Note: the PDK is modified. The flow below ran on ASAP7 with modified .lib files, in which the cells' delays, pin capacitances and power were randomly rescaled. The results are therefore not those of the original ASAP7. The other PDK files (.lef, .gds, wire RC) are unchanged.

**src/rtl/spi_note_pkg.sv**
```systemverilog
// Shared constants and state encoding for the SPI note transmitter.
package spi_note_pkg;

  localparam int PKT_BITS  = 24;
  localparam int TUNE_BITS = 16;
  localparam int VOL_BITS  = 8;

  typedef enum logic [2:0] {
    IDLE  = 3'd0,
    SETUP = 3'd1,
    HIGH  = 3'd2,
    LOW   = 3'd3,
    HOLD  = 3'd4,
    GAP   = 3'd5
  } tx_state_t;

  function automatic int max_int(input int a, input int b);
    return (a > b) ? a : b;
  endfunction

endpackage

```
**src/rtl/spi_bit_timer.sv**
```systemverilog
// Loadable down-counter: after a load of N, o_expire is high during the last of the
// N following cycles, so the caller can reload on that same edge without a dead cycle.
module spi_bit_timer #(
  parameter int W = 4
) (
  input  logic         i_clk,
  input  logic         i_rst,
  input  logic         i_load,
  input  logic [W-1:0] i_load_val,
  output logic         o_expire
);
  localparam logic [W-1:0] ONE = W'(1);

  logic [W-1:0] r_cnt;

  // count down from the loaded value and park at zero
  always_ff @(posedge i_clk or posedge i_rst) begin
    if (i_rst) begin
      r_cnt <= '0;
    end else if (i_load) begin
      r_cnt <= i_load_val;
    end else if (r_cnt != '0) begin
      r_cnt <= r_cnt - ONE;
    end else begin
      r_cnt <= r_cnt;
    end
  end

  assign o_expire = (r_cnt == ONE);

endmodule

```
**src/rtl/spi_note_tx.sv**
```systemverilog
// SPI initiator: shifts {tuneWord, volume} out MSB-first as one 24-bit frame under an
// active-high chipSelect, then holds chipSelect low for a gap before taking the next note.
module spi_note_tx
  import spi_note_pkg::*;
#(
  parameter int CLK_DIV = 4,
  parameter int CS_GAP  = 8
) (
  input  logic                 clk,
  input  logic                 reset,
  input  logic                 noteValid,
  input  logic [TUNE_BITS-1:0] tuneWord,
  input  logic [VOL_BITS-1:0]  volume,
  output logic                 noteReady,
  output logic                 busy,
  output logic                 chipSelect,
  output logic                 sck,
  output logic                 sdo
);
  localparam int               CNT_W      = $clog2(max_int(CLK_DIV, CS_GAP) + 1);
  localparam logic [CNT_W-1:0] HALF_LOAD  = CNT_W'(CLK_DIV);
  localparam logic [CNT_W-1:0] GAP_LOAD   = CNT_W'(CS_GAP);
  localparam logic [4:0]       FRAME_BITS = 5'(PKT_BITS);

  tx_state_t           r_state, w_next_state;
  logic [PKT_BITS-1:0] r_shift, w_next_shift;
  logic [4:0]          r_bit_cnt, w_next_bit_cnt, w_bit_inc;
  logic                w_load, w_expire;
  logic [CNT_W-1:0]    w_load_val;
  logic                w_next_cs, w_next_sck, w_next_sdo, w_next_ready;
  logic                r_cs, r_sck, r_sdo, r_ready, r_busy;

  assign w_bit_inc = r_bit_cnt + 5'd1;

  spi_bit_timer #(
    .W(CNT_W)
  ) u_timer (
    .i_clk      (clk),
    .i_rst      (reset),
    .i_load     (w_load),
    .i_load_val (w_load_val),
    .o_expire   (w_expire)
  );

  // next-state, shift register, bit counter and timer reload
  always_comb begin
    w_next_state   = r_state;
    w_next_shift   = r_shift;
    w_next_bit_cnt = r_bit_cnt;
    w_load         = 1'b0;
    w_load_val     = HALF_LOAD;
    case (r_state)
      IDLE: begin
        if (noteValid) begin
          w_next_state   = SETUP;
          w_next_shift   = {tuneWord, volume};
          w_next_bit_cnt = 5'd0;
          w_load         = 1'b1;
        end else begin
          w_next_state = IDLE;
        end
      end
      SETUP, LOW: begin
        if (w_expire) begin
          w_next_state = HIGH;
          w_load       = 1'b1;
        end else begin
          w_next_state = r_state;
        end
      end
      HIGH: begin
        if (w_expire) begin
          w_next_bit_cnt = w_bit_inc;
          w_load         = 1'b1;
          // the next bit is presented as sck falls, giving a full half-period of setup
          if (w_bit_inc < FRAME_BITS) begin
            w_next_state = LOW;
            w_next_shift = {r_shift[PKT_BITS-2:0], 1'b0};
          end else begin
            w_next_state = HOLD;
          end
        end else begin
          w_next_state = HIGH;
        end
      end
      HOLD: begin
        if (w_expire) begin
          w_next_state = GAP;
          w_load       = 1'b1;
          w_load_val   = GAP_LOAD;
        end else begin
          w_next_state = HOLD;
        end
      end
      GAP: begin
        if (w_expire) begin
          w_next_state = IDLE;
        end else begin
          w_next_state = GAP;
        end
      end
      default: begin
        w_next_state = IDLE;
      end
    endcase
  end

  // pin values for the upcoming state, so every output leaves a flop
  always_comb begin
    w_next_cs    = 1'b0;
    w_next_sck   = 1'b0;
    w_next_ready = 1'b0;
    case (w_next_state)
      IDLE:             w_next_ready = 1'b1;
      SETUP, LOW, HOLD: w_next_cs    = 1'b1;
      HIGH: begin
        w_next_cs  = 1'b1;
        w_next_sck = 1'b1;
      end
      GAP:              w_next_cs    = 1'b0;
      default:          w_next_ready = 1'b0;
    endcase
    w_next_sdo = w_next_cs & w_next_shift[PKT_BITS-1];
  end

  // state, datapath and output registers
  always_ff @(posedge clk or posedge reset) begin
    if (reset) begin
      r_state   <= IDLE;
      r_shift   <= '0;
      r_bit_cnt <= 5'd0;
      r_cs      <= 1'b0;
      r_sck     <= 1'b0;
      r_sdo     <= 1'b0;
      r_ready   <= 1'b1;
      r_busy    <= 1'b0;
    end else begin
      r_state   <= w_next_state;
      r_shift   <= w_next_shift;
      r_bit_cnt <= w_next_bit_cnt;
      r_cs      <= w_next_cs;
      r_sck     <= w_next_sck;
      r_sdo     <= w_next_sdo;
      r_ready   <= w_next_ready;
      r_busy    <= ~w_next_ready;
    end
  end

  assign noteReady  = r_ready;
  assign busy       = r_busy;
  assign chipSelect = r_cs;
  assign sck        = r_sck;
  assign sdo        = r_sdo;

endmodule

```
**config.mk**
```make
export PLATFORM = asap7
export DESIGN_NAME = spi_note_tx
export DESIGN_NICKNAME = d
export VERILOG_FILES = /design/src/rtl/spi_note_pkg.sv /design/src/rtl/spi_bit_timer.sv /design/src/rtl/spi_note_tx.sv
export SDC_FILE = /design/constraint.sdc
export NUM_CORES = 1
export LEC_CHECK = 0
export ABC_AREA = 1
export BUFFER_PORTS_ARGS = -buffer_cell BUFx2_ASAP7_75t_R
export CAP_MARGIN = 20
export CORE_ASPECT_RATIO = 1.1
export CORE_MARGIN = 0.75
export CORE_UTILIZATION = 63
export CORNER = WC
export DETAILED_ROUTE_END_ITERATION = 8
export HOLD_SLACK_MARGIN = 12.0
export PLACE_DENSITY = 0.87
export SYNTH_ARGS = -nofsm -noshare
export SYNTH_HDL_FRONTEND = slang
export SYNTH_SLANG_ARGS = --single-unit
export WC_NLDM_LIB_FILES = /design/modified/asap7sc7p5t_AO_RVT_SS_nldm_211120.lib /design/modified/asap7sc7p5t_INVBUF_RVT_SS_nldm_220122.lib /design/modified/asap7sc7p5t_OA_RVT_SS_nldm_211120.lib /design/modified/asap7sc7p5t_SIMPLE_RVT_SS_nldm_211120.lib /design/modified/asap7sc7p5t_SEQ_RVT_SS_nldm_220123.lib
```
**constraint.sdc**
```tcl
# times in ps, capacitances in fF
create_clock -name clk -period 387 [get_ports clk]
set_input_delay 0 -clock clk [delete_from_list [all_inputs] [get_ports clk]]
set_output_delay 0 -clock clk [all_outputs]
set_load 2 [all_outputs]
```
**asap7_excerpts/config.mk**
```make
# Excerpt of asap7/config.mk
# The design's config.mk overrides what is set with ?=.
export DONT_USE_CELLS          = *x1p*_ASAP7* *xp*_ASAP7*
export DONT_USE_CELLS          += SDF* ICG*
export PLACE_DENSITY ?= 0.60
export MIN_ROUTING_LAYER       ?= M2
export MIN_CLK_ROUTING_LAYER   ?= M4
export MAX_ROUTING_LAYER       ?= M7
```
**asap7_excerpts/tech.lef**
```lef
# Excerpt of asap7/lef/asap7_tech_1x_201209.lef
LAYER M2
  TYPE ROUTING ;
  DIRECTION HORIZONTAL ;
  WIDTH 0.018 ;
  PITCH 0.045 0.036 ;
END M2
LAYER M3
  TYPE ROUTING ;
  DIRECTION VERTICAL ;
  PITCH 0.036 ;
  WIDTH 0.018 ;
END M3
LAYER M4
  TYPE ROUTING ;
  DIRECTION HORIZONTAL ;
  PITCH 0.048 ;
  WIDTH 0.024 ;
END M4
LAYER M5
  TYPE ROUTING ;
  DIRECTION VERTICAL ;
  PITCH 0.048 ;
  WIDTH 0.024 ;
END M5
LAYER M6
  TYPE ROUTING ;
  DIRECTION HORIZONTAL ;
  PITCH 0.064 ;
  WIDTH 0.032 ;
END M6
LAYER M7
  TYPE ROUTING ;
  DIRECTION VERTICAL ;
  PITCH 0.064 ;
  WIDTH 0.032 ;
  TYPE ROUTING ;
  DIRECTION VERTICAL ;
END M7
# Excerpt of asap7/lef/asap7sc7p5t_28_R_1x_220121a.lef
SITE asap7sc7p5t
  CLASS CORE ;
  SIZE 0.054 BY 0.270 ;
END asap7sc7p5t
```
**asap7_excerpts/setRC.tcl**
```tcl
# Excerpt of asap7/setRC.tcl
# kohm/um and fF/um, for estimates until the routed wires are extracted.
set_layer_rc -layer M2 -resistance 4.62311E-02 -capacitance 1.84542E-01
set_layer_rc -layer M3 -resistance 3.63251E-02 -capacitance 1.53955E-01
set_layer_rc -layer M4 -resistance 2.03083E-02 -capacitance 1.89434E-01
set_layer_rc -layer M5 -resistance 1.93005E-02 -capacitance 1.71593E-01
set_layer_rc -layer M6 -resistance 1.18619E-02 -capacitance 1.76146E-01
set_layer_rc -layer M7 -resistance 1.25311E-02 -capacitance 1.47030E-01
set_wire_rc -signal -resistance 3.23151E-02 -capacitance 1.73323E-01
set_wire_rc -clock -resistance 5.13971E-02 -capacitance 1.44549E-01
```
**asap7_excerpts/modified/cells.lib**
```liberty
/* modified .lib: these are not the original PDK's values */
/* An excerpt, not the whole library; the values are the modified ones that the flow read. It holds,
   for a selection of cell families, the type with the most total area after synthesis of the first
   run. It also covers part of the worst setup path after synthesis of the first run. Some of that
   path's arcs have their delay table, with only the index points near the path's slews and loads.
   Further tables are examples, with their first few index points only. Units and nominal
   conditions, the same in each file, are given once. Everything else is left out. */
/* /design/modified/asap7sc7p5t_AO_RVT_SS_nldm_211120.lib (modified) */
library (asap7sc7p5t_AO_RVT_SS_nldm_211120) {
  delay_model : table_lookup;
  capacitive_load_unit (1,ff);
  leakage_power_unit : "1pW";
  time_unit : "1ps";
  voltage_unit : "1V";
  nom_voltage : 0.63;
  lu_table_template (delay_template_7x7_x1) {
    variable_1 : input_net_transition;
    variable_2 : total_output_net_capacitance;
  }
  power_lut_template (power_template_7x7_x1) {
    variable_1 : input_transition_time;
    variable_2 : total_output_net_capacitance;
  }
  cell (AO21x2_ASAP7_75t_R) {
    area : 0.10206;
    pin (Y) {
      direction : output;
      function : "(A1 * A2) + (B)";
      timing () {
        related_pin : "A1";
        timing_sense : positive_unate;
        timing_type : combinational;
        cell_fall (delay_template_7x7_x1) {
          index_1 ("10, 20");
          index_2 ("5.76, 11.52");
          values ( \
            "31.3884, 40.4643", \
            "33.0245, 42.1283" \
          );
        }
      }
    }
    pin (A1) {
      direction : input;
      capacitance : 0.684887;
    }
    pin (A2) {
      direction : input;
      capacitance : 0.704482;
    }
    pin (B) {
      direction : input;
      capacitance : 0.705283;
    }
  }
  cell (AOI22x1_ASAP7_75t_R) {
    area : 0.1458;
    leakage_power () {
      value : 4579.7;
    }
    pin (Y) {
      direction : output;
      function : "(!A1 * !B1) + (!A1 * !B2) + (!A2 * !B1) + (!A2 * !B2)";
      internal_power () {
        related_pin : "B2";
        when : "(!A1 * !A2 * B1)";
        rise_power (power_template_7x7_x1) {
          index_1 ("5, 10, 20");
          index_2 ("0.72, 1.44");
          values ( \
            "0.267461, 0.269212", \
            "0.263757, 0.266086", \
            "0.259157, 0.261729" \
          );
        }
      }
    }
    pin (A1) {
      direction : input;
      capacitance : 1.31358;
    }
    pin (A2) {
      direction : input;
      capacitance : 1.49238;
    }
    pin (B1) {
      direction : input;
      capacitance : 1.1985;
    }
    pin (B2) {
      direction : input;
      capacitance : 1.38101;
    }
  }
}
/* /design/modified/asap7sc7p5t_INVBUF_RVT_SS_nldm_220122.lib (modified) */
library (asap7sc7p5t_INVBUF_RVT_SS_nldm_211120) {
  lu_table_template (delay_template_7x7_x1) {
    variable_1 : input_net_transition;
    variable_2 : total_output_net_capacitance;
  }
  cell (BUFx12f_ASAP7_75t_R) {
    area : 0.26244;
    leakage_power () {
      value : 24441.3;
    }
    pin (Y) {
      direction : output;
      function : "A";
      timing () {
        related_pin : "A";
        timing_sense : positive_unate;
        timing_type : combinational;
        cell_rise (delay_template_7x7_x1) {
          index_1 ("10, 20");
          index_2 ("23.04, 46.08");
          values ( \
            "17.8589, 24.7847", \
            "19.7859, 26.6841" \
          );
        }
      }
    }
    pin (A) {
      direction : input;
      capacitance : 2.067;
    }
  }
  cell (INVx1_ASAP7_75t_R) {
    area : 0.04374;
    leakage_power () {
      value : 997.093;
    }
    pin (Y) {
      direction : output;
      function : "!A";
    }
    pin (A) {
      direction : input;
      capacitance : 0.578766;
    }
  }
  cell (INVx4_ASAP7_75t_R) {
    area : 0.08748;
    pin (Y) {
      direction : output;
      function : "!A";
      timing () {
        related_pin : "A";
        timing_sense : negative_unate;
        timing_type : combinational;
        cell_rise (delay_template_7x7_x1) {
          index_1 ("20, 40");
          index_2 ("2.88, 5.76");
          values ( \
            "13.3524, 17.9242", \
            "17.6772, 23.9738" \
          );
        }
      }
    }
    pin (A) {
      direction : input;
      capacitance : 2.17094;
    }
  }
}
/* /design/modified/asap7sc7p5t_OA_RVT_SS_nldm_211120.lib (modified) */
library (asap7sc7p5t_OA_RVT_SS_nldm_211120) {
  lu_table_template (delay_template_7x7_x1) {
    variable_1 : input_net_transition;
    variable_2 : total_output_net_capacitance;
  }
  cell (OA21x2_ASAP7_75t_R) {
    area : 0.10206;
    leakage_power () {
      value : 4492.22;
    }
    pin (Y) {
      direction : output;
      function : "(A1 * B) + (A2 * B)";
      timing () {
        related_pin : "A1";
        timing_sense : positive_unate;
        timing_type : combinational;
        cell_rise (delay_template_7x7_x1) {
          index_1 ("5, 10, 20");
          index_2 ("1.44, 2.88");
          values ( \
            "27.1776, 32.3995", \
            "28.5556, 33.7847", \
            "31.6626, 36.8669" \
          );
        }
      }
    }
    pin (A1) {
      direction : input;
      capacitance : 0.554045;
    }
    pin (A2) {
      direction : input;
      capacitance : 0.586358;
    }
    pin (B) {
      direction : input;
      capacitance : 0.574137;
    }
  }
}
/* /design/modified/asap7sc7p5t_SIMPLE_RVT_SS_nldm_211120.lib (modified) */
library (asap7sc7p5t_SIMPLE_RVT_SS_nldm_211120) {
  lu_table_template (delay_template_7x7_x1) {
    variable_1 : input_net_transition;
    variable_2 : total_output_net_capacitance;
  }
  power_lut_template (power_template_7x7_x1) {
    variable_1 : input_transition_time;
    variable_2 : total_output_net_capacitance;
  }
  cell (AND2x4_ASAP7_75t_R) {
    area : 0.1458;
    pin (Y) {
      direction : output;
      function : "(A * B)";
      timing () {
        related_pin : "A";
        timing_sense : positive_unate;
        timing_type : combinational;
        cell_fall (delay_template_7x7_x1) {
          index_1 ("40, 80");
          index_2 ("2.88, 5.76");
          values ( \
            "22.6413, 25.1842", \
            "29.1135, 31.7968" \
          );
        }
      }
    }
    pin (A) {
      direction : input;
      capacitance : 0.952813;
    }
    pin (B) {
      direction : input;
      capacitance : 0.914873;
    }
  }
  cell (AND3x1_ASAP7_75t_R) {
    area : 0.08748;
    leakage_power () {
      value : 2759.27;
    }
    pin (Y) {
      direction : output;
      function : "(A * B * C)";
    }
    pin (A) {
      direction : input;
      capacitance : 0.548668;
    }
    pin (B) {
      direction : input;
      capacitance : 0.511133;
    }
    pin (C) {
      direction : input;
      capacitance : 0.510343;
    }
  }
  cell (NAND2x2_ASAP7_75t_R) {
    area : 0.1458;
    leakage_power () {
      value : 2631.33;
    }
    pin (Y) {
      direction : output;
      function : "(!A) + (!B)";
      timing () {
        related_pin : "B";
        timing_sense : negative_unate;
        timing_type : combinational;
        cell_fall (delay_template_7x7_x1) {
          index_1 ("5, 10, 20");
          index_2 ("1.44, 2.88");
          values ( \
            "6.26773, 8.51979", \
            "7.42961, 9.66831", \
            "9.41555, 11.8991" \
          );
        }
      }
      internal_power () {
        related_pin : "B";
        rise_power (power_template_7x7_x1) {
          index_1 ("5, 10");
          index_2 ("1.44, 2.88, 5.76");
          values ( \
            "0.471315, 0.485652, 0.495849", \
            "0.456972, 0.474243, 0.482083" \
          );
        }
      }
    }
    pin (A) {
      direction : input;
      capacitance : 2.2032;
    }
    pin (B) {
      direction : input;
      capacitance : 2.35047;
    }
  }
  cell (NOR2x1_ASAP7_75t_R) {
    area : 0.08748;
    leakage_power () {
      value : 3205.5;
    }
    pin (Y) {
      direction : output;
      function : "(!A * !B)";
      timing () {
        related_pin : "A";
        timing_sense : negative_unate;
        timing_type : combinational;
        cell_rise (delay_template_7x7_x1) {
          index_1 ("5, 10, 20");
          index_2 ("0.72, 1.44, 2.88");
          values ( \
            "9.62184, 12.8304, 19.1775", \
            "10.748, 13.9804, 20.3536", \
            "12.6975, 15.954, 22.366" \
          );
        }
      }
    }
    pin (A) {
      direction : input;
      capacitance : 1.10004;
    }
    pin (B) {
      direction : input;
      capacitance : 1.11812;
    }
  }
  cell (TIEHIx1_ASAP7_75t_R) {
    area : 0.04374;
    leakage_power () {
      value : 1.76049;
    }
    pin (H) {
      direction : output;
      function : "1";
    }
  }
  cell (XOR2x2_ASAP7_75t_R) {
    area : 0.16038;
    leakage_power () {
      value : 6550.14;
    }
    pin (Y) {
      direction : output;
      function : "(A * !B) + (!A * B)";
      timing () {
        related_pin : "A";
        timing_sense : positive_unate;
        timing_type : combinational;
        when : "!B";
        cell_rise (delay_template_7x7_x1) {
          index_1 ("5, 10");
          index_2 ("1.44, 2.88, 5.76");
          values ( \
            "21.0578, 24.95, 31.6562", \
            "21.9863, 25.8702, 32.5717" \
          );
        }
      }
    }
    pin (A) {
      direction : input;
      capacitance : 1.07601;
    }
    pin (B) {
      direction : input;
      capacitance : 1.14447;
    }
  }
}
/* /design/modified/asap7sc7p5t_SEQ_RVT_SS_nldm_220123.lib (modified) */
library (asap7sc7p5t_SEQ_RVT_SS_nldm_220123) {
  lu_table_template (delay_template_7x7) {
    variable_1 : input_net_transition;
    variable_2 : total_output_net_capacitance;
  }
  power_lut_template (passive_power_template_7x1) {
    variable_1 : input_transition_time;
  }
  cell (DFFASRHQNx1_ASAP7_75t_R) {
    area : 0.37908;
    leakage_power () {
      value : 5606.15;
    }
    pin (QN) {
      direction : output;
      function : "IQN";
      timing () {
        related_pin : "CLK";
        timing_sense : non_unate;
        timing_type : rising_edge;
        cell_fall (delay_template_7x7) {
          index_1 ("5, 10");
          index_2 ("2.88, 5.76");
          values ( \
            "76.8816, 92.0886", \
            "78.255, 93.4516" \
          );
        }
      }
    }
    pin (CLK) {
      direction : input;
      capacitance : 0.503419;
      internal_power () {
        when : "(!D * !RESETN * !SETN * !QN)";
        rise_power (passive_power_template_7x1) {
          index_1 ("5, 10, 20");
          values ( \
            "0.263212, 0.261263, 0.258175" \
          );
        }
      }
    }
    pin (D) {
      direction : input;
      capacitance : 0.612261;
    }
    pin (RESETN) {
      direction : input;
      capacitance : 0.816669;
    }
    pin (SETN) {
      direction : input;
      capacitance : 1.19064;
    }
    ff (IQN,IQNN) {
      clear : "!SETN";
      clocked_on : "CLK";
      next_state : "!D";
      preset : "!RESETN";
    }
  }
}
```
The following results are with the modified .lib, not the original.
### Use of the excerpt's cells after synthesis of the first run

Instances and area:

| cell | number | total area (um2) |
|---|---|---|
| DFFASRHQNx1 | 41 | 15.542 |
| NAND2x2 | 26 | 3.791 |
| AOI22x1 | 23 | 3.353 |
| INVx1 | 43 | 1.881 |
| AND3x1 | 12 | 1.050 |
| BUFx12f | 2 | 0.525 |
| AND2x4 | 3 | 0.437 |
| NOR2x1 | 4 | 0.350 |
| OA21x2 | 3 | 0.306 |
| XOR2x2 | 1 | 0.160 |
| AO21x2 | 1 | 0.102 |
| INVx4 | 1 | 0.087 |
| TIEHIx1 | 1 | 0.044 |
| types not in the excerpt (15) | 70 | 6.969 |
| all cells | 231 | 34.598 |

### Cell delays on the worst setup path before layout of the first run

OpenSTA, ideal clock, no wires.

| launch | value |
|---|---|
| kind | register to register |
| launch clock arrival | 0.0 ps |

Arc by arc:

| cell | arc | transitions | input slew (ps) | output load (fF) | arc delay (ps) | output arrival (ps) |
|---|---|---|---|---|---|---|
| DFFASRHQNx1 | CLK to QN | rise to fall | 0.0 | 3.44 | 78.4 | 78.4 |
| AND2x4 | A to Y | fall to fall | 48.3 | 2.47 | 23.6 | 102.1 |
| AND3x1 | A to Y | fall to fall | 8.2 | 1.06 | 12.8 | 114.9 |
| BUFx6f | A to Y | fall to fall | 9.2 | 7.56 | 15.9 | 130.9 |
| AO21x2 | A1 to Y | fall to fall | 10.6 | 6.09 | 32.0 | 162.9 |
| INVx4 | A to Y | fall to rise | 24.1 | 2.44 | 13.5 | 176.4 |
| AO21x1 | B to Y | rise to rise | 14.7 | 1.06 | 15.3 | 191.7 |
| BUFx6f | A to Y | rise to rise | 13.8 | 9.90 | 17.2 | 208.8 |
| BUFx12f | A to Y | rise to rise | 15.6 | 23.50 | 19.1 | 227.9 |
| NAND2x2 | B to Y | rise to fall | 19.0 | 2.35 | 10.8 | 238.7 |
| NAND2x2 | B to Y | fall to rise | 14.5 | 0.61 | 8.8 | 247.5 |

| end of the path | value |
|---|---|
| arrival time | 247.5 ps |
| required time | 362.1 ps |
| slack | 114.5 ps |

The following results are with the modified .lib, not the original.
==> results of run 1 <==
final timing paths:
check                                   end              from
max                             r_shift[15]      r_bit_cnt[0]
min                            r_bit_cnt[1]         noteValid
max reg2reg                     r_shift[15]      r_bit_cnt[0]
min reg2reg                u_timer.r_cnt[3]  u_timer.r_cnt[3]
max in group asynchronous               sdo             reset
min in group asynchronous       r_shift[19]             reset
cell usage in the layout, fill, tap and decap left out, types with 3 or more instances in the layout:
cell         netlist  final
AND2x2             9      9
AND2x4             3      3
AND3x1            12     12
AO21x1             8      7
AOI21x1           10     10
AOI22x1           23     23
BUFx2              3    133
BUFx3              2      4
BUFx6f             2      3
DFFASRHQNx1       41     41
INVx1             43     42
NAND2x1           27     27
NAND2x2           26     26
NOR2x1             4      4
OA21x2             3      3
TIEHIx1            1     41
per-layer routing:
layer | wire length [um] | share of wire (%) | vias up
M2 | 249 | 30 | 1518
M6 | 0 | 0 | 0
M1 | - | - | 1028
M4 | 94 | 11 | 29
M7 | 0 | 0 | -
M3 | 462 | 56 | 239
M5 | 23 | 2.8 | 0
metrics by stage:
step	worst slack (ps)	hold slack [ps]	std cells	util [%]	power, W
global route	25.5	14.6	459	89.3	0.000142
global placement	69.7	16.3	355	74.8	0.0000837
floorplan	115	1.67	271	-	0.0000790
detailed placement	66.8	16.9	355	74.8	0.0000837
CTS	41.9	13.2	459	89.3	0.000136
finish	30.4	15.1	459	89.3	0.000139
registers in the layout, summed over array words and instances, names as in the netlist:
register	count
sck	1
noteReady	1
busy	1
u_timer.r_cnt	4
chipSelect	1
r_shift	24
sdo	1
r_bit_cnt	5
r_state	3
power by group through the flow:
stage / Sequential (W) / Clock [W] / Combinational [W]
3_3_place_gp: 0.0000742 / 0 / 0.00000951
6_report: 0.0000721 / 0.0000500 / 0.0000165
5_1_grt: 0.0000720 / 0.0000526 / 0.0000173
3_5_place_dp: 0.0000742 / 0 / 0.00000959
2_1_floorplan: 0.0000742 / 0 / 0.00000480
4_1_cts: 0.0000722 / 0.0000487 / 0.0000155
repair_timing:
action / CTS / global route
endpoints found under the hold margin: 51 / 0
resized for setup: 0 / 0
hold buffers: 97 / 0
worst max-delay path: cells and delay by family, from the launching register on:
kind	cells	cell delay, ps
AO/OA/AOI/OAI	3	62
AND/OR/NAND/NOR	3	108
flip-flops	1	90
buffers and inverters	3	66
cell type report:
cell class                      count  area share (%)
Multi-Input combinational cell    135            33.3
Sequential cell                    41            32.8
Timing Repair Buffer              134            21.0
Inverter                           45            4.31
Tie cell                           41            3.78
Tap cell                           56            3.45
Clock buffer                        7            1.29
logic make-up (layout without fill, tap and decap cells):
kind of cell           Yosys count  in the layout
AO/OA/AOI/OAI                   49             49
AND/OR/NAND/NOR                 85             85
buffers and inverters           54            186
XOR/XNOR                         1              1
other                            1             41
flip-flops                      41             41
==> impl_metrics.csv, run 1 <==
group,metric,value,unit
global_route,grt_max_degree,29,
layout,multi_input_area,15.8,sq um
logic_synthesis,synth.largest_area_cell,"DFFASRHQNx1",
run_status,status,"completed",
setup_path,max_stage_delay,90,ps
timing,min_period_over_period,92.1,%
routing,drt_pre_antenna_iters,4,
power,p_sw,0.0000429,W
timing,setup_viol,0,
setup_path,cp.arrival,376,ps
placed_design,io_buffers,31,
logic_synthesis,synthAdderAreaFrac,0,%
routing,drt_iter0_markers,64,
die,die_h,9.27,um
placed_design,gp_congestion,0.549,
power,leakage,1010,nW
layout,seq_area,15.5,sq um
routing,via_count,2814,
logic_synthesis,ys_ff_latch,41,
logic_synthesis,synth_comb_area_leader,"simple AND/OR/NAND/NOR gates",
global_route,grt_util_m4,2.59,%
timing,max_freq,2.80,GHz
worst_hold_path,worstHoldPathType,"in2reg",
layout,syn2layout_area_growth,37.0,%
logic_synthesis,synthSimpleGateAreaFrac,27.2,%
setup_path,crit_type,"reg2reg",
placed_design,hpwl,409,um
die,ios,32,
routing,wirelength,829,um
global_route,grt_pass1_vias,2772,
logic_synthesis,syn_area_per_cell,0.150,sq um
timing,relSlewSlack,36.6,%
logic_synthesis,ys_seq_area_share,44.9,%
logic_synthesis,ys.warnings.count,1,
layout,fill_cells,164,
setup_path,required,407,ps
logic_synthesis,synthXorXnorAreaFrac,0.464,%
layout,drive_gt1_share,47.4,%
routing,via_per_inst,6.13,
logic_synthesis,syn_inst,231,
setup_path,end_kind,"flip-flop",
layout,final_area,47.4,sq um
logic_synthesis,synthFlopType,"DFFASRHQNx1",
timing,worstMarginPinSlew,203,ps
die,dieArea,79.4,sq um
power,power.density,2920,nW/um^2
logic_synthesis,yosysMostFrequentCell,"INVx1",
placed_design,postPlaceCellArea,39.7,sq um
logic_synthesis,synth-compound-area-share,17.9,%
power,swShare,30.9,%
clock_tree,cts_setup_buffers,0,
timing,finalMaxSlewViolations,0,
power,pwr-share-clk,36.1,%
timing,rsz0062_at_grt,"false",
power,worst_ir_drop_vdd,1.39,mV
layout,n_antenna_cell,0,
setup_path,reg2reg_depth,9,
die,start_util,65.2,%
layout,fin_nets,430,
clock_tree,cts_tree,"built",
timing,hold_violations,0,
power,pwr-share-seq,52.0,%
global_route,m3_usage,31.3,%
clock_tree,clkLatencyLatePin,43,ps
timing,fin_skew,5.85,ps
clock_tree,cts.clk_slew.worst_paths,35,ps
die,chipWidth,8.57,um
clock_tree,cts-htree-levels,2,
setup_path,path_cells,"NOR2x1, AO21x1, AOI21x1, NOR2x2, BUFx3, AOI22x1, BUFx2, NAND2x1, BUFx2",
setup_path,start_kind,"flip-flop",
setup_path,cpMostUsedCell,"BUFx2",
global_route,use_m2,27.5,%
logic_synthesis,synth_common_cells,"INVx1, DFFASRHQNx1, NAND2x1",
worst_hold_path,holdPathStages,5,
setup_path,slowest_stage,"DFFASRHQNx1",
logic_synthesis,yosysUniqueCellTypes,28,
clock_tree,cts_max_path_buffers,2,
routing,post_drt_wl_per_cell,1.81,um
timing,finalSetupTns,0,ps
global_route,grt_overflow,0,
logic_synthesis,async_flop_share,100,%
setup_path,ff2ff_setup_slack,30,ps
clock_tree,root_buffer,"BUFx2",
routing,drc,0,
setup_path,cp_max_fo,13,
global_route,grt_pass1_wl,1360,um
routing,drtAntennaViolNets,0,
job,maxCapViolations,0,
global_route,top_usage_layer,"M3",
logic_synthesis,yosys.area.top_type_share,44.9,%
logic_synthesis,synthTopCellsByArea,"DFFASRHQNx1, NAND2x2, AOI22x1",
die,fp-row-count,28,
clock_tree,numCtsBuffers,5,
power,comb_power_share,11.9,%
die,fp.coreArea,53.1,sq um
global_route,grtUsageTotal,13.5,%
clock_tree,clock-sinks,41,
timing,fin_crit,357,ps
power,intPower,0.0000947,W
logic_synthesis,netlist_area,34.6,sq um
Note: power is estimated with default switching activity, not from simulation.
==> run 2, diff against run 1 <==
--- a/config.mk
+++ b/config.mk
@@ -15,6 +15,7 @@
 export DETAILED_ROUTE_END_ITERATION = 8
 export HOLD_SLACK_MARGIN = 12.0
 export PLACE_DENSITY = 0.87
+export REMOVE_ABC_BUFFERS = 1
 export SYNTH_ARGS = -nofsm -noshare
 export SYNTH_HDL_FRONTEND = slang
 export SYNTH_SLANG_ARGS = --single-unit
The following results are with the modified .lib, not the original.
==> impl_metrics.csv, run 2 (synthesis gave the netlist of run 1 again) <==
group,metric,value,unit
setup_path,required,409,ps
clock_tree,cts_tree,"built",
worst_hold_path,worstHoldPathType,"in2reg",
setup_path,cp.arrival,375,ps
job,maxCapViolations,0,
clock_tree,cts-htree-levels,2,
clock_tree,cts.clk_slew.worst_paths,39,ps
clock_tree,cts_max_path_buffers,2,
clock_tree,root_buffer,"BUFx2",
placed_design,hpwl,385,um
clock_tree,holdBufCountCts,99,
die,start_util,65.2,%
timing,hold_violations,0,
timing,rsz0062_at_grt,"false",
layout,drive_gt1_share,47.9,%
layout,top_regs,"r_shift (24), r_bit_cnt (5), u_timer.r_cnt (4)",
power,leakage,1030,nW
timing,finalSetupTns,0,ps
global_route,grt_max_degree,42,
die,dieArea,79.4,sq um
die,fp.coreArea,53.1,sq um
layout,final_common_cell,"BUFx2",
die,chipWidth,8.57,um
setup_path,crit_path_start,"u_timer.r_cnt[0]",
setup_path,crit_type,"reg2reg",
layout,top_register,"r_shift",
clock_tree,clock-sinks,41,
timing,fin_crit,353,ps
routing,drtAntennaViolNets,0,
timing,finalMaxSlewViolations,0,
routing,drc,0,
layout,final_cell_mix,"BUFx2, INVx1, DFFASRHQNx1, TIEHIx1, NAND2x1",
clock_tree,cts_resized,0,
setup_path,reg2reg_to,"r_shift[9]",
clock_tree,clkLatencyLatePin,43,ps
routing,via_per_inst,6.16,
power,worst_ir_drop_vdd,1.34,mV
layout,fin_nets,433,
die,ios,32,
die,fp-row-count,28,
timing,setup_viol,0,
layout,n_antenna_cell,0,
timing,relSlewSlack,52.2,%
global_route,grt_overflow,0,
setup_path,start_kind,"flip-flop",
layout,fill_cells,157,
routing,via_count,2853,
worst_hold_path,holdPathStages,7,
setup_path,rr_startpoint,"u_timer.r_cnt[0]",
power,power,0.000150,W
timing,worstMarginPinSlew,153,ps
layout,largest_reg_flops,24,
routing,drt_iter0_markers,40,
setup_path,reg2reg_depth,9,
routing,wirelength,854,um
timing,max_freq,2.83,GHz
clock_tree,cts_setup_buffers,0,
clock_tree,numCtsBuffers,5,
placed_design,dpl_worst_slack,67.5,ps
setup_path,crit_end,"r_shift[9]",
timing,setup_ws,34.1,ps
timing,fin_skew,5.57,ps
power,power.density,3140,nW/um^2
placed_design,io_buffers,31,
setup_path,ff2ff_setup_slack,34,ps
setup_path,end_kind,"flip-flop",
global_route,grt_pass1_wl,1390,um
global_route,grt_pass1_vias,2742,
setup_path,cp_max_fo,12,
layout,syn2layout_area_growth,38.3,%
placed_design,gp_congestion,0.550,
timing,min_period_over_period,91.2,%
routing,drt_pre_antenna_iters,4,
global_route,grtUsageTotal,14.1,%
run_status,status,"completed",
die,die_h,9.27,um
routing,post_drt_wl_per_cell,1.84,um
## run 2: routing by layer
layer	up-vias	wire length (um)	track usage (%)
M7	-	0	0
M6	0	0	0
M5	0	21	3.67
M4	25	84	2.43
M3	246	495	34.1
M2	1547	253	27.5
M1	1035	-	-
## run 2: worst min path at each step
| stage | from | end |
|---|---|---|
| after floorplan | tuneWord[4] | r_shift[12] |
| after global placement | tuneWord[7] | r_shift[15] |
| after detailed placement | tuneWord[9] | r_shift[17] |
| after CTS | reset | busy |
| after global routing | tuneWord[11] | r_shift[19] |
| final | tuneWord[8] | r_shift[16] |
## run 2: final cells by class
class | count | area (sq um) | share of cell area, %
Clock buffer | 8 | 0.875 | 1.83
Inverter | 45 | 2.04 | 4.26
Multi-Input combinational cell | 135 | 15.8 | 33.0
Sequential cell | 41 | 15.5 | 32.5
Tap cell | 56 | 1.63 | 3.41
Tie cell | 41 | 1.79 | 3.75
Timing Repair Buffer | 137 | 10.2 | 21.3
## run 2: critical path: stages, from the launching register on
cell         delay [ps]
DFFASRHQNx1          88
INVx2                22
AND3x1               50
NAND2x1              29
NOR2x2               47
BUFx3                33
AOI22x1              12
BUFx2                21
NAND2x2              10
BUFx2                13
## run 2: power by group
group          total [W]  leakage (nW)  internal [W]  switching (W)
registers      0.0000719           115     0.0000718              0
logic          0.0000167           883    0.00000685     0.00000898
clock network  0.0000617          32.1     0.0000246      0.0000371
total           0.000150          1030      0.000103      0.0000461
## run 2: metrics by stage
| stage | util, % | cell area (sq um) | std cells | hold slack [ps] |
|---|---|---|---|---|
| floorplan | - | 35.1 | 262 | 1.67 |
| global placement | 74.8 | 39.7 | 355 | 16.2 |
| detailed placement | 74.8 | 39.7 | 355 | 16.6 |
| CTS | 90.1 | 47.8 | 462 | 12.8 |
| global route | 90.2 | 47.9 | 463 | 13.7 |
| finish | 90.2 | 47.9 | 463 | 13.4 |
==> run 3, diff against run 2 <==
--- a/config.mk
+++ b/config.mk
@@ -10,11 +10,10 @@
 export CAP_MARGIN = 20
 export CORE_ASPECT_RATIO = 1.1
 export CORE_MARGIN = 0.75
-export CORE_UTILIZATION = 63
+export CORE_UTILIZATION = 40
 export CORNER = WC
 export DETAILED_ROUTE_END_ITERATION = 8
 export HOLD_SLACK_MARGIN = 12.0
-export PLACE_DENSITY = 0.87
 export REMOVE_ABC_BUFFERS = 1
 export SYNTH_ARGS = -nofsm -noshare
 export SYNTH_HDL_FRONTEND = slang
The following results are with the modified .lib, not the original.
==> impl_metrics.csv, run 3 (synthesis gave the netlist of run 1 again) <==
group,metric,value,unit
run_status,status,"completed",
global_route,grt_util_m4,1.54,%
setup_path,crit_type,"reg2reg",
clock_tree,cts_max_path_buffers,2,
die,ios,32,
timing,worstMarginPinSlew,128,ps
clock_tree,clock-sinks,41,
timing,min_period_over_period,89.9,%
clock_tree,cts-htree-levels,2,
layout,fin_nets,432,
layout,top_register,"r_shift",
timing,fin_crit,348,ps
power,power,0.000148,W
timing,finalMaxSlewViolations,0,
routing,drc,0,
global_route,grt_pass1_vias,2577,
global_route,use_m2,14.8,%
routing,drt_pre_antenna_iters,3,
layout,largest_reg_flops,24,
placed_design,hpwl,383,um
setup_path,path_delay_family,"flip-flops",
clock_tree,cts.clk_slew.worst_paths,35,ps
timing,rsz0062_at_grt,"false",
layout,final_common_cell,"BUFx2",
global_route,top_usage_layer,"M3",
layout,final_area,48.2,sq um
routing,wirelength,607,um
routing,drtAntennaViolNets,0,
power,power.density,3070,nW/um^2
clock_tree,root_buffer,"BUFx2",
job,maxCapViolations,0,
power,pwr-share-clk,40.4,%
setup_path,slowest_stage,"DFFASRHQNx1",
routing,post_drt_wl_per_cell,1.28,um
power,intPower,0.000103,W
layout,fin_util,57.6,%
power,leakage,1030,nW
routing,via_count,2531,
power,p_sw,0.0000435,W
die,chipWidth,10.4,um
global_route,grt_max_degree,30,
die,die_h,11.3,um
clock_tree,cts_setup_buffers,0,
layout,syn2layout_area_growth,39.3,%
clock_tree,holdBufCountCts,100,
power,pwr-share-seq,48.7,%
setup_path,required,409,ps
layout,drive_gt1_share,47.8,%
die,dieArea,117,sq um
layout,final_cell_mix,"BUFx2, INVx1, DFFASRHQNx1, TIEHIx1, NAND2x1",
clock_tree,cts_resized,0,
placed_design,postPlaceCellArea,40.0,sq um
die,fp-row-count,35,
placed_design,gp_congestion,0.523,
layout,multi_input_area,15.8,sq um
timing,max_freq,2.87,GHz
power,comb_power_share,10.9,%
setup_path,path_cells,"AND2x4, AND3x1, AO21x2, INVx4, AO21x2, BUFx6f, NAND2x1, NAND2x1, BUFx2",
setup_path,cp.arrival,370,ps
layout,fill_cells,479,
routing,drt_iter0_markers,11,
layout,seq_area,15.5,sq um
routing,via_per_inst,5.32,
routing,wl_m2,238,um
layout,top_regs,"r_shift (24), r_bit_cnt (5), u_timer.r_cnt (4)",
die,fp.coreArea,83.7,sq um
setup_path,start_kind,"flip-flop",
timing,setup_viol,0,
routing,m4_length,27,um
setup_path,max_stage_delay,89,ps
global_route,m3_usage,15.5,%
global_route,grt_pass1_wl,1070,um
power,worst_ir_drop_vdd,1.45,mV
clock_tree,numCtsBuffers,5,
timing,fin_skew,5.25,ps
timing,relSlewSlack,60.0,%
placed_design,io_buffers,31,
timing,hold_violations,0,
die,start_util,41.3,%
power,swShare,29.4,%
setup_path,cp_max_fo,16,
setup_path,end_kind,"flip-flop",
global_route,grtUsageTotal,6.95,%
clock_tree,cts_tree,"built",
global_route,grt_overflow,0,
setup_path,crit_buf_inv,3,
worst_hold_path,worstHoldPathType,"in2reg",
layout,n_antenna_cell,0,
clock_tree,clkLatencyLatePin,42,ps
routing,wl_m3,327,um
[run 3: final cells by class]
type / instances / area share, %
multi-input cells: 135 / 32.8
flip-flops and latches: 41 / 32.3
repair buffers: 136 / 21.0
inverters: 45 / 4.24
well taps: 70 / 4.24
tie cells: 41 / 3.72
clock buffers: 8 / 1.82
[run 3: worst paths after layout]
check                                 startpoint                to  slack (ps)  cells past startpoint
worst max-delay path            u_timer.r_cnt[2]       r_shift[17]          39                      9
worst min-delay path                   noteValid      r_bit_cnt[1]          14                      5
worst max register to register  u_timer.r_cnt[2]       r_shift[17]          39                      9
worst min register to register  u_timer.r_cnt[3]  u_timer.r_cnt[3]          75                      2
max in group asynchronous                  reset               sdo         332                      6
min in group asynchronous                  reset        r_state[0]          20                      6
[run 3: metrics by stage]
step	setup slack, ps	hold slack (ps)	instances	setup TNS (ps)
after floorplan	-113	1.67	262	-2431
after global placement	60.3	16.4	368	0
after detailed placement	56.6	16.5	368	0
after CTS	39.7	12.4	476	0
after global routing	28.1	13.2	476	0
final	38.9	13.9	476	0
[run 3: worst reg2reg max path, stage by stage, from the launching register on]
cell         delay (ps)
DFFASRHQNx1          89
AND2x4               24
AND3x1               32
AO21x2               41
INVx4                15
AO21x2               43
BUFx6f               40
NAND2x1              20
NAND2x1              11
BUFx2                13
[run 3: routing by layer]
| metal | share of wire (%) | vias to the layer above |
|---|---|---|
| M4 | 4.4 | 25 |
| M2 | 39 | 1399 |
| M6 | 0 | 0 |
| M7 | 0 | - |
| M3 | 54 | 74 |
| M1 | - | 1033 |
| M5 | 2.3 | 0 |
[run 3: power groups by stage]
stage | clock network (W) | registers [W] | logic (W)
after floorplan | 0 | 0.0000742 | 0.00000471
after global placement | 0 | 0.0000741 | 0.00000961
after detailed placement | 0 | 0.0000741 | 0.00000963
after CTS | 0.0000607 | 0.0000720 | 0.0000159
after global routing | 0.0000638 | 0.0000719 | 0.0000170
final | 0.0000597 | 0.0000720 | 0.0000161
